==> src/rtl/coin_intake.sv <==
// coin_intake: coin-slot front end for the vending FSM.
// Synchronizes the raw insert button and denomination switches, debounces the
// button, decodes each accepted press into a coin amount and buffers coins in a
// small FIFO presented through a registered valid/ack head.
// Build option: define COIN_INTAKE_DEBOUNCE_EN to enable the debounce counter.
// Without it the debounced level follows synchronized insert directly, so every
// bounce becomes a coin; that build is intended for fast simulation only.
module coin_intake #(
    parameter int unsigned DEBOUNCE_CYCLES = 1000000,
    parameter int unsigned FIFO_DEPTH      = 4
) (
    input  logic       clk,
    input  logic       rst_n,
    input  logic       power,
    input  logic       insert,
    input  logic [1:0] coin_val,
    output logic       coin_valid,
    output logic [3:0] coin_amount,
    input  logic       coin_ack,
    output logic       reject_ind,
    output logic [4:0] pending
);

    localparam int unsigned PW = (FIFO_DEPTH > 1) ? $clog2(FIFO_DEPTH) : 1;

    logic [1:0]    ins_sync;
    logic [1:0]    val_s1;
    logic [1:0]    val_s2;
    logic          ins_s2;
    logic          deb_lvl;
    logic          deb_prev;
    logic          deb_rise;
    logic          press_q;
    logic [1:0]    code_q;
    logic [3:0]    amount;
    logic          code_ok;
    logic [3:0]    mem [FIFO_DEPTH];
    logic [PW-1:0] rd_ptr;
    logic [PW-1:0] wr_ptr;
    logic [PW-1:0] rd_next;
    logic [4:0]    count;
    logic [4:0]    remain;
    logic          out_valid;
    logic [3:0]    out_amt;
    logic          reject;
    logic          pop;
    logic          full;
    logic          push;
    logic          reject_evt;

    assign ins_s2 = ins_sync[1];

    // Two-flop synchronizers for the button and the denomination switches
    always_ff @(posedge clk or negedge rst_n) begin
        if (!rst_n) begin
            ins_sync <= '0;
            val_s1   <= '0;
            val_s2   <= '0;
        end else begin
            ins_sync <= {ins_sync[0], insert};
            val_s1   <= coin_val;
            val_s2   <= val_s1;
        end
    end

`ifdef COIN_INTAKE_DEBOUNCE_EN
    localparam int unsigned CW = $clog2(DEBOUNCE_CYCLES + 1);

    logic [CW-1:0] deb_cnt;

    // Debounce: the level flips only after differing for DEBOUNCE_CYCLES samples
    always_ff @(posedge clk or negedge rst_n) begin
        if (!rst_n) begin
            deb_cnt <= '0;
            deb_lvl <= 1'b0;
        end else if (!power) begin
            deb_cnt <= '0;
            deb_lvl <= ins_s2;
        end else if (ins_s2 != deb_lvl) begin
            if (deb_cnt == CW'(DEBOUNCE_CYCLES - 1)) begin
                deb_lvl <= ins_s2;
                deb_cnt <= '0;
            end else begin
                deb_cnt <= deb_cnt + CW'(1);
            end
        end else begin
            deb_cnt <= '0;
        end
    end
`else
    assign deb_lvl = ins_s2;
`endif

    assign deb_rise = deb_lvl & ~deb_prev;

    // Rising-edge detect on the debounced level; latch the code with the press.
    // While powered down the edge reference tracks the synchronized level, so a
    // press held across power-up is not seen as a new edge.
    always_ff @(posedge clk or negedge rst_n) begin
        if (!rst_n) begin
            deb_prev <= 1'b0;
            press_q  <= 1'b0;
            code_q   <= '0;
        end else if (!power) begin
            deb_prev <= ins_s2;
            press_q  <= 1'b0;
        end else begin
            deb_prev <= deb_lvl;
            press_q  <= deb_rise;
            if (deb_rise) begin
                code_q <= val_s2;
            end
        end
    end

    // Denomination decode of the captured code
    always_comb begin
        amount  = '0;
        code_ok = 1'b1;
        case (code_q)
            2'b00:   amount = 4'd1;
            2'b01:   amount = 4'd5;
            2'b10:   amount = 4'd10;
            default: code_ok = 1'b0;
        endcase
    end

    // Push/pop qualification; a pop frees the slot for a same-cycle push
    always_comb begin
        pop        = out_valid & coin_ack;
        full       = (count == 5'(FIFO_DEPTH));
        push       = press_q & code_ok & (~full | pop);
        reject_evt = press_q & ~push;
        rd_next    = pop ? rd_ptr + PW'(1) : rd_ptr;
        remain     = count - {4'b0, pop};
    end

    // Coin buffer, occupancy, reject flag and registered head output.
    // The head register is loaded from entries already stored before this edge,
    // so a push into an empty buffer shows up one edge after pending counts it.
    always_ff @(posedge clk or negedge rst_n) begin
        if (!rst_n) begin
            for (int unsigned i = 0; i < FIFO_DEPTH; i++) begin
                mem[i] <= '0;
            end
            rd_ptr    <= '0;
            wr_ptr    <= '0;
            count     <= '0;
            out_valid <= 1'b0;
            out_amt   <= '0;
            reject    <= 1'b0;
        end else if (!power) begin
            rd_ptr    <= '0;
            wr_ptr    <= '0;
            count     <= '0;
            out_valid <= 1'b0;
            out_amt   <= '0;
            reject    <= 1'b0;
        end else begin
            if (push) begin
                mem[wr_ptr] <= amount;
                wr_ptr      <= wr_ptr + PW'(1);
            end
            rd_ptr <= rd_next;
            count  <= count + {4'b0, push} - {4'b0, pop};
            if (push) begin
                reject <= 1'b0;
            end else if (reject_evt) begin
                reject <= 1'b1;
            end
            out_valid <= (remain != 5'd0);
            out_amt   <= (remain != 5'd0) ? mem[rd_next] : 4'd0;
        end
    end

    assign coin_valid  = out_valid;
    assign coin_amount = out_amt;
    assign reject_ind  = reject;
    assign pending     = count;

endmodule

==> config.mk <==
export PLATFORM = asap7
export DESIGN_NAME = coin_intake
export DESIGN_NICKNAME = d
export VERILOG_FILES = /design/src/rtl/coin_intake.sv
export SDC_FILE = /design/constraint.sdc
export NUM_CORES = 1
export LEC_CHECK = 0
export ABC_AREA = 0
export ABC_CLOCK_PERIOD_IN_PS = 1460
export BUFFER_PORTS_ARGS = -buffer_cell BUFx2_ASAP7_75t_R
export CAP_MARGIN = 20
export CORE_ASPECT_RATIO = 0.7
export CORE_MARGIN = 1
export CORE_UTILIZATION = 25
export CORNER = WC
export DETAILED_ROUTE_END_ITERATION = 8
export REMOVE_ABC_BUFFERS = 1
export SLEW_MARGIN = 20
export SYNTH_ARGS = -nofsm -noshare
export SYNTH_HDL_FRONTEND = slang
export SYNTH_SLANG_ARGS = --single-unit
==> constraint.sdc <==
# times in ps, capacitances in fF
create_clock -name clk -period 1460 [get_ports clk]
set_clock_uncertainty 20 [all_clocks]
set_input_delay 73 -clock clk [delete_from_list [all_inputs] [get_ports clk]]
set_output_delay 73 -clock clk [all_outputs]
set_load 0.5 [all_outputs]
**After elaboration in Yosys (flattened, before gate mapping)**

Index checks and enable logic that the tools add are counted.

- Multiplexer cells: 20
- $lt $le $gt $ge: 3
- Equality and inequality tests: 5
- $add $sub $neg: 5
- Reduce and logical (&&, ||, !) cells: 6
- Bitwise logic cells: 11

Operators by type and width:

| cell | count |
|---|---|
| $mux 4 | 5 |
| $bwmux 16 | 1 |
| $pmux 4 s3 | 1 |
| $sub 5x1->5 | 2 |
| $bmux 4 s2 | 1 |
| $demux 4 s2 | 1 |
| $mux 2 | 4 |
| $ge 3x3->1 const B | 2 |
| $mux 1 | 6 |
| $not 2->3 | 2 |
| $add 5x1->5 | 1 |
| $and 1x1->1 | 5 |
| $eq 5x3->1 const B | 1 |
| $mux 5 | 1 |
| $reduce_bool 5->1 | 1 |
| $add 2x1->2 const B | 2 |
| $reduce_and 2->1 | 2 |
| $lt 3x1->1 const B | 1 |
| $ne 3x1->1 const B | 1 |
| $not 1->1 | 3 |
| $reduce_or 3->1 | 1 |
| $eq 2x1->1 const B | 1 |
| $eq 2x2->1 const B | 1 |
| $logic_not 2->1 | 1 |
| other kinds (3) | 3 |

- Bits in registers: 41
- Bits of input ports: 7
- Word-level logic and storage cells: 66

**Longest topological paths before layout**

Gate-level depths: netlist of run 1.

- Word-level depth: 10
- Depth in mapped cells: 9
- Mapped depth without buffers: 9

**Worst setup path before layout of run 1**

OpenSTA, ideal clock, no wires.

- Kind: reg2reg
- Start: reg code_q[1]
- End: reg count[2], in the netlist pending[2]
- Stages on the path, launching flop included: 9
- Data arrival time: 444.3 ps
- Setup slack: 961.8 ps
- Library setup time: 33.9 ps
- Buffers on the path: 0
- Path through: DFFASRHQNx1 INVx1 AO21x1 NAND2x1 AO21x1 FAx1 XNOR2x2 XNOR2x2 AND2x2

- Longest elaborated chain between the ends: 8
- Elaborated cells on any way between the ends: 10

Ends and longest elaborated chain:

| element | line | source |
|---|---|---|
| from (decl) | 34 | `logic [1:0] code_q;` |
| from (signal assigned) | 111 | `code_q <= val_s2;` |
| $eq 2x2->1, or another cell as far along | 120 | `case (code_q)` |
| $reduce_or 3->1 (no source line) * | -- |  |
| $mux 1 * | 120 |  |
| $and 1x1->1 * (2 in series) | 132 | `push = press_q & code_ok & (~full \| pop);` |
| $add 5x1->5 * | 165 | `count <= count + {4'b0, push} - {4'b0, pop};` |
| $sub 5x1->5 * | 165 |  |
| $mux 5 * | 152 | `end else if (!power) begin` |
| to (signal assigned) | 165 |  |
| to (decl) | 41 | `logic [4:0] count;` |

Mark *: on every way between the ends. The rest lies on a longest branch, timed or not.
A chain may end at the register's enable or synchronous reset.

**Worst setup path after layout of run 1**

Ends and elaborated chain as after synthesis.

==> impl_metrics.ini, run 1 <==
[run_status]
status = finished, final reports clean

[timing]
fin_crit_ps = 527
hold_violations = 0
rsz0062_at_grt = no
finalSetupTns_ps = 0
slew_viol_final = 0
whs_ps = 14.1
tightest_slew_ps = 120
finalSetupViolations = 0
slew_headroom_pct = 62.6
fmax_mhz = 1900
fin_crit_sh_pct = 36.1

[clock_tree]
cts_setup_buffers = 0
clk_pin_slew_ps = 32
clockRootBuffer = BUFx4
cts_buffer_depth = 2
htree_levels = 2
insertion_delay_ps = 80
cts_tree = built
cts_buffers = 5
cts_sinks = 36

[floorplan]
die_w_um = 14.2
ios = 18
die_y_um = 10.5
fp-row-count = 31
coreArea_sq_um = 102
start_util_pct = 25.6
die_area_sq_um = 150

[layout]
diodes = 0
final_cell_mix = DFFASRHQNx1 (36), TIEHIx1 (36), BUFx2 (27)
nFillCells = 481
synthToLayoutAreaGrowth_pct = 22.3
drive_gt1_share_pct = 25.6
fin_nets = 241

[synth]
synth_cell_types = 25
synth_seq_area_share_pct = 52.3
syn_area_per_cell_sq_um = 0.153
ys_seq_elements = 36
synthCells = 171
synth.cell_area_sq_um = 26.1
synth_warnings = 1

[pwr]
ir_drop_mv = 0.442
power_density_mw_per_mm2 = 2170
p_leak_nw = 289

[placed_design]
port_buffers = 17
dp_hpwl_um = 339
place.gp.congestion = 0.554

[critical_path]
required_ps = 1493
rrSetupSlack_ps = 933
crit_type = reg2reg
regToRegStartpoint = code_q[1]
path_max_fanout = 6
critPathLaunchType = flop
worstRegToRegCells = 8
critPathArrivalTime_ps = 560
rr_endpoint = pending[2]
critPathCaptureType = flop

[min_path]
min_path_type = in2async

[routing]
drt_first_pass_iters = 4
num_vias = 1728
drc = 0
drtIter0Drc = 15
vias_per_cell = 5.84
routedWlPerCell_um = 1.54
postRouteAntennaNets = 0
wl_um = 456

[global_route]
grt_max_degree = 37
grt_use_total_pct = 3.89
grt_pass1_wl_um = 725
overflow = 0
grt_pass1_vias = 1533

[flow_run]
cap_viol_max_count = 0
[cell families (layout without fill, tap and decap cells)]
kind of cell / Yosys count / count (layout) / synth area share [%]
flops: 36 / 36 / 52.3
other cells: 1 / 36 / 0.168
buf+inv: 35 / 63 / 7.15
xor+xnor: 5 / 5 / 3.07
compound gates: 36 / 36 / 16.0
fa+ha+maj: 1 / 1 / 0.783
simple gates: 57 / 57 / 20.5
[critical path: stages, from the launching register on]
cell	delay, ps
DFFASRHQNx1	108
INVx1	37
AO21x1	64
NAND2x1	32
AO21x1	44
FAx1	54
XNOR2x2	71
XNOR2x2	43
AND2x2	28
[repair_timing]
action | 4_1_cts | 5_1_grt
setup endpoints to repair | 0 | 0
gates resized for setup | 0 | 0
hold buffers | 6 | 2
hold endpoints to repair | 3 | 6
[registers in the layout (all words and copies together), names as in the netlist]
register and cells:
code_q 2, coin_amount 3, coin_valid 1, deb_prev 1
ins_sync 2, mem 12, pending 5, press_q 1
rd_ptr 2, reject_ind 1, val_s1 2, val_s2 2
wr_ptr 2
[synthesized netlist by cell type (all sizes together)]
cell type,number,area [sq um]
DFFASRHQN,36,13.6
INV,28,1.28
AND3,12,1.05
NAND2,12,1.05
OAI21,11,1.28
OA21,9,0.919
OR3,9,0.787
AND4,7,0.714
BUF,7,0.583
AND2,6,0.525
AO21,5,0.437
XNOR2,5,0.802
AOI211,4,0.700
AOI21,4,0.467
OR4,4,0.408
OR5,4,0.467
NOR2,2,0.175
OA211,2,0.233
FA,1,0.204
NOR3,1,0.160
OA33,1,0.146
TIEHI,1,0.0437
[cell type report]
type	count	area [sq um]	area share, %
Tie cell	36	1.57	4.94
Inverter	28	1.28	4.02
Sequential cell	36	13.6	42.8
Tap cell	62	1.81	5.67
Clock buffer	8	0.831	2.61
Multi-Input combinational cell	99	10.5	33.0
Timing Repair Buffer	27	2.23	6.99
[how the worst max path moves through the flow]
stage | startpoint | endpoint | slack, ps | depth (start not counted)
after global routing | code_q[1] | pending[2] | 915 | 8
after global placement | code_q[1] | pending[2] | 949 | 8
final | code_q[1] | pending[2] | 933 | 8
after floorplan | code_q[1] | pending[2] | 962 | 8
after CTS | code_q[1] | pending[2] | 933 | 8
after detailed placement | code_q[1] | pending[2] | 937 | 8
[where the power goes]
part | internal [mW] | switching (mW) | leakage [nW]
Clock | 0.00766 | 0.00725 | 13.4
Sequential | 0.0247 | 0.00436 | 83.1
Combinational | 0.0128 | 0.0120 | 192
Total | 0.0452 | 0.0236 | 289
[per-stage QoR]
stage	cells	setup WS (ps)	area [sq um]	power, mW	util (%)
floorplan	199	962	27.0	0.0481	-
global placement	278	949	30.1	0.0541	29.6
detailed placement	278	937	30.1	0.0543	29.6
CTS	292	933	31.3	0.0693	30.8
global route	296	915	31.9	0.0722	31.4
finish	296	933	31.9	0.0691	31.4
[layer usage]
layer	GRT usage, %	wire [um]	up-vias
M1	-	-	663
M2	10.0	217	973
M3	6.36	187	79
M4	2.00	43	13
M5	0.876	7	0
M6	0	0	0
M7	0	0	-
Note: power is estimated with default switching activity, not from simulation.
==> run 2, diff against run 1 <==
--- a/config.mk
+++ b/config.mk
@@ -6,7 +6,7 @@
 export NUM_CORES = 1
 export LEC_CHECK = 0
 export ABC_AREA = 0
-export ABC_CLOCK_PERIOD_IN_PS = 1460
+export ABC_CLOCK_PERIOD_IN_PS = 455
 export BUFFER_PORTS_ARGS = -buffer_cell BUFx2_ASAP7_75t_R
 export CAP_MARGIN = 20
 export CORE_ASPECT_RATIO = 0.7
==> constraint.sdc (replaced) <==
# times in ps, capacitances in fF
create_clock -name clk -period 455 [get_ports clk]
set_clock_uncertainty 20 [all_clocks]
set_input_delay 22.75 -clock clk [delete_from_list [all_inputs] [get_ports clk]]
set_output_delay 22.75 -clock clk [all_outputs]
set_load 0.5 [all_outputs]
==> run 2 against run 1 <==
  * The flow now finishes with violations (negative setup slack)
  * Register-to-register slack worse by 950 ps
  * Global-route usage up 0.23 points
  * Sequential power rose to 3.1 times the previous value
  * Utilization up 2.0 points
  * Worst hold slack worse by 13 ps
  * Clock power rose to 4.0 times the previous value
  * Routed wire length up 2.9%
==> impl_metrics.ini, run 2 (synthesis gave the netlist of run 1 again) <==
[flow_run]
cap_viol_max_count = 0

[floorplan]
fp-row-count = 31
coreArea_sq_um = 102
ios = 18
die_w_um = 14.2
start_util_pct = 25.6
die_y_um = 10.5
die_area_sq_um = 150

[placed_design]
dp_hpwl_um = 351
place.gp.congestion = 0.557
post_dp_cell_area_sq_um = 31.2
post-place-ws_ps = -6.44
port_buffers = 17

[timing]
fin_crit_sh_pct = 103
fmax_mhz = 2140
hold_violations = 0
whs_ps = 1.36
tightest_slew_ps = 113
fin_crit_ps = 468
slew_headroom_pct = 64.6
slew_viol_final = 0
finalSetupViolations = 2
rsz0062_at_grt = yes
fin_ws_ps = -13.0

[min_path]
min_to = pending[4]
hold_depth = 4
min_path_type = in2reg
min_from = power

[routing]
vias_per_cell = 5.75
drtIter0Drc = 29
postRouteAntennaNets = 0
wl_um = 469
routedWlPerCell_um = 1.46
drt_first_pass_iters = 3
num_vias = 1852
drc = 0

[critical_path]
critPathArrivalTime_ps = 502
critPathCaptureType = flop
regToRegStartpoint = code_q[1]
rr_endpoint = pending[2]
required_ps = 489
worstRegToRegCells = 8
critPathLaunchType = flop
path_max_fanout = 3
crit_type = reg2reg
rrSetupSlack_ps = -13

[clock_tree]
clockRootBuffer = BUFx4
insertion_delay_ps = 80
cts_buffer_depth = 2
cts_sinks = 36
htree_levels = 2
cts_tree = built
cts_buffers = 5
clk_pin_slew_ps = 33

[pwr]
p_int_mw = 0.163
p_clk_share_pct = 24.8
p_leak_nw = 321
ir_drop_mv = 1.57
seqPwrFrac_pct = 37.0
p_comb_share_pct = 38.1
p_sw_mw = 0.0791
p_sw_share_pct = 32.6
power_density_mw_per_mm2 = 7140

[layout]
final_cell_mix = BUFx2 (50), DFFASRHQNx1 (36), TIEHIx1 (36)
drive_gt1_share_pct = 33.1
largest_register = mem
fin_area_sq_um = 34.0
largest_reg_flops = 12
final_common_cell = BUFx2
fin_nets = 267
diodes = 0
synthToLayoutAreaGrowth_pct = 30.2

[global_route]
grt_pass1_vias = 1668
grt_max_degree = 37
grt_use_total_pct = 4.12
grt_pass1_wl_um = 763
overflow = 0

[run_status]
status = finished with violations
violations = negative setup slack
==> run 2: layout make-up <==
class,count,area (sq um)
Sequential cell,36,13.6
Fill cell,477,67.7
Tap cell,62,1.81
Multi-Input combinational cell,99,10.5
Inverter,28,1.28
Clock buffer,8,1.09
Tie cell,36,1.57
Timing Repair Buffer,53,4.02
==> run 2: power by group through the flow <==
stage	clock (mW)	combinational (mW)	sequential, mW
after global routing	0.0636	0.0980	0.0910
after global placement	0	0.0893	0.0916
after detailed placement	0	0.0899	0.0917
final	0.0602	0.0925	0.0899
after CTS	0.0612	0.0920	0.0901
after floorplan	0	0.0614	0.0923
==> run 2: how the worst max path moves through the flow <==
stage                          start  slack (ps)  cells past startpoint    endpoint
after floorplan            code_q[1]         -43                      8  pending[2]
after global placement    coin_valid          -5                      8  pending[2]
after detailed placement  coin_valid          -6                      8  pending[2]
after CTS                  code_q[1]         -10                      8  pending[2]
after global routing       code_q[1]         -31                      8  pending[2]
final                      code_q[1]         -13                      8  pending[2]
==> run 2: critical path, cell delays in order (launching register included) <==
cell and delay, ps:
DFFASRHQNx1 98, INVx1 25, AO21x1 38, NAND2x1 23, AO21x1 41, FAx1 56
XNOR2x2 69, XNOR2x2 42, AND2x2 28
==> run 2: timing repair <==
action,in CTS,in global routing
endpoints found under the setup margin,2,2
hold buffers,15,2
pin swaps,0,6
hold endpoints to repair,41,8
resized for setup,0,1
setup buffers,0,1
==> run 2: per-layer routing <==
metal  wire, um  global-route usage, %
M2          204                   9.99
M3          205                   7.19
M4           51                   2.21
M5            6                  0.932
M6            0                      0
M7            0                      0
==> run 2: stage by stage <==
stage	std cells	total power, mW	util (%)	TNS [ps]
final	322	0.243	33.4	-22.8
after global routing	322	0.253	33.4	-59.3
after CTS	317	0.243	32.9	-20.1
after detailed placement	294	0.182	30.7	-12.5
after global placement	294	0.181	30.7	-4.65
after floorplan	199	0.154	-	-71.9
==> run 3, diff against run 2 <==
--- a/config.mk
+++ b/config.mk
@@ -11,9 +11,10 @@
 export CAP_MARGIN = 20
 export CORE_ASPECT_RATIO = 0.7
 export CORE_MARGIN = 1
-export CORE_UTILIZATION = 25
+export CORE_UTILIZATION = 45
 export CORNER = WC
 export DETAILED_ROUTE_END_ITERATION = 8
+export PLACE_DENSITY = 0.67
 export REMOVE_ABC_BUFFERS = 1
 export SLEW_MARGIN = 20
 export SYNTH_ARGS = -nofsm -noshare
==> run 3 against run 2 <==
  * The flow still finishes with violations (negative setup slack)
  * Clock-buffer cell count fell by 1
  * Final area fell by 1.2%
  * Clock power fell by 16%
  * Die area fell by 38%
  * Total power fell by 4.0%
  * Setup slack got worse by 1.2 ps
  * Flip-flop and latch count did not move
  * Maximum frequency fell by 0.26%
  * Non-clock buffer count rose by 3
  * Sequential share of layout area rose by 0.49 points
  * Register-to-register slack barely moved
  * Critical path depth did not move
  * Largest cell class unchanged
  * Largest power group unchanged
==> impl_metrics.ini, run 3 (synthesis gave the netlist of run 1 again) <==
[run_status]
status = finished with violations
violations = negative setup slack

[routing]
wl_m3_um = 204
postRouteAntennaNets = 0
routedWlPerCell_um = 1.44
drtIter0Drc = 18
drc = 0
wl_m2_um = 190
drt_first_pass_iters = 4
wl_um = 446
num_vias = 1833
vias_per_cell = 5.93
wl_m4_um = 42

[global_route]
grt_use_total_pct = 6.09
overflow = 0
grt_max_degree = 37
grt_pass1_vias = 1583
grt_pass1_wl_um = 707

[clock_tree]
cts_tree = built
insertion_delay_ps = 79
clk_pin_slew_ps = 56
clockRootBuffer = BUFx2
htree_levels = 2
cts_buffers = 5
cts_buffer_depth = 2
cts_sinks = 36

[critical_path]
critPathCaptureType = flop
crit_path_top_delay_cell = DFFASRHQNx1
path_max_fanout = 3
crit_buf_inv = 1
crit_type = reg2reg
critPathLaunchType = flop
critPathArrivalTime_ps = 502
crit_family = XOR/XNOR gates
worstPathCellList = INVx1, AO21x1, NAND2x1, AO21x1, FAx1, XNOR2x2, XNOR2x2, AND2x2
max_stage_delay_ps = 104
required_ps = 488

[floorplan]
ios = 18
die_y_um = 8.37
fp-row-count = 23
coreArea_sq_um = 56.3
die_w_um = 11.1
die_area_sq_um = 92.9
start_util_pct = 46.3

[layout]
largest_reg_flops = 12
seq_area_sq_um = 13.6
final_common_cell = BUFx2
diodes = 0
largest_register = mem
fin_nets = 270
synthToLayoutAreaGrowth_pct = 28.6
nFillCells = 322
final_cell_mix = BUFx2 (58), DFFASRHQNx1 (36), TIEHIx1 (36)
final_util_pct = 59.5
multi_input_area_sq_um = 10.5
drive_gt1_share_pct = 33.8

[timing]
fin_crit_sh_pct = 103
tightest_slew_ps = 112
fmax_mhz = 2130
rsz0062_at_grt = yes
hold_violations = 0
fin_crit_ps = 469
finalSetupViolations = 2
fin_ws_ps = -14.2
slew_viol_final = 0
slew_headroom_pct = 64.8

[pwr]
total_power_mw = 0.233
p_leak_nw = 321
power_density_mw_per_mm2 = 6940
ir_drop_mv = 3.41

[flow_run]
cap_viol_max_count = 0

[min_path]
min_path_type = in2reg

[placed_design]
dp_hpwl_um = 323
place.gp.congestion = 0.537
port_buffers = 17
run 3: cell types whose count changed in the layout (fill, tap and decap cells not counted), sizes merged:
| cell | before | now |
|---|---|---|
| BUF | 61 | 63 |
| INV | 28 | 29 |
run 3: tightest hold or removal path: stages:
cell and delay, ps:
BUFx2 23, BUFx2 28, INVx1 32, NOR3x1 25
run 3: per-layer routing:
| metal | vias to the layer above | GRT usage (%) | share of wire (%) |
|---|---|---|---|
| M6 | 0 | 0 | 0 |
| M2 | 1011 | 14.7 | 43 |
| M4 | 15 | 2.39 | 9.4 |
| M1 | 721 | - | - |
| M7 | - | 0 | 0 |
| M5 | 0 | 1.65 | 2.0 |
| M3 | 86 | 11.2 | 46 |
run 3: path summary, 6_finish.rpt:
kind	from	endpoint	slack, ps	cells after the start
worst max-delay path	code_q[1]	pending[2]	-14	8
worst min-delay path	power	pending[3]	0.8	4
worst max register to register	code_q[1]	pending[2]	-14	8
worst min register to register	val_s1[1]	val_s2[1]	48	1
max in group asynchronous	rst_n	pending[0]	259	8
min in group asynchronous	rst_n	val_s1[1]	25	6
run 3: power by group:
part | internal, mW | switching, mW | total, mW
registers | 0.0790 | 0.0105 | 0.0895
clock network | 0.0244 | 0.0259 | 0.0503
logic | 0.0486 | 0.0440 | 0.0929
total | 0.152 | 0.0804 | 0.233
run 3: final cells by class:
type	count	share of cell area (%)
tie cells	36	4.69
clock buffers	7	2.30
clock inverters	1	0.304
repair buffers	56	12.8
multi-input cells	99	31.4
well taps	46	4.00
flip-flops and latches	36	40.7
inverters	28	3.82
run 3: timing repair:
action,in CTS,in global routing
gates resized for setup,0,1
endpoints found under the hold margin,44,8
hold buffers,17,3
endpoints found under the setup margin,2,2
setup buffers,0,1
run 3: per-stage QoR:
stage	cell area (sq um)	TNS [ps]	instances	setup slack, ps	hold slack (ps)
floorplan	27.0	-71.9	199	-43.0	-25.5
global placement	30.8	-4.26	278	-3.16	9.55
detailed placement	30.8	-11.9	278	-7.74	9.67
CTS	32.9	-31.3	303	-18.1	0.359
global route	33.5	-47.1	309	-28.0	2.89
finish	33.5	-20.3	309	-14.2	0.821
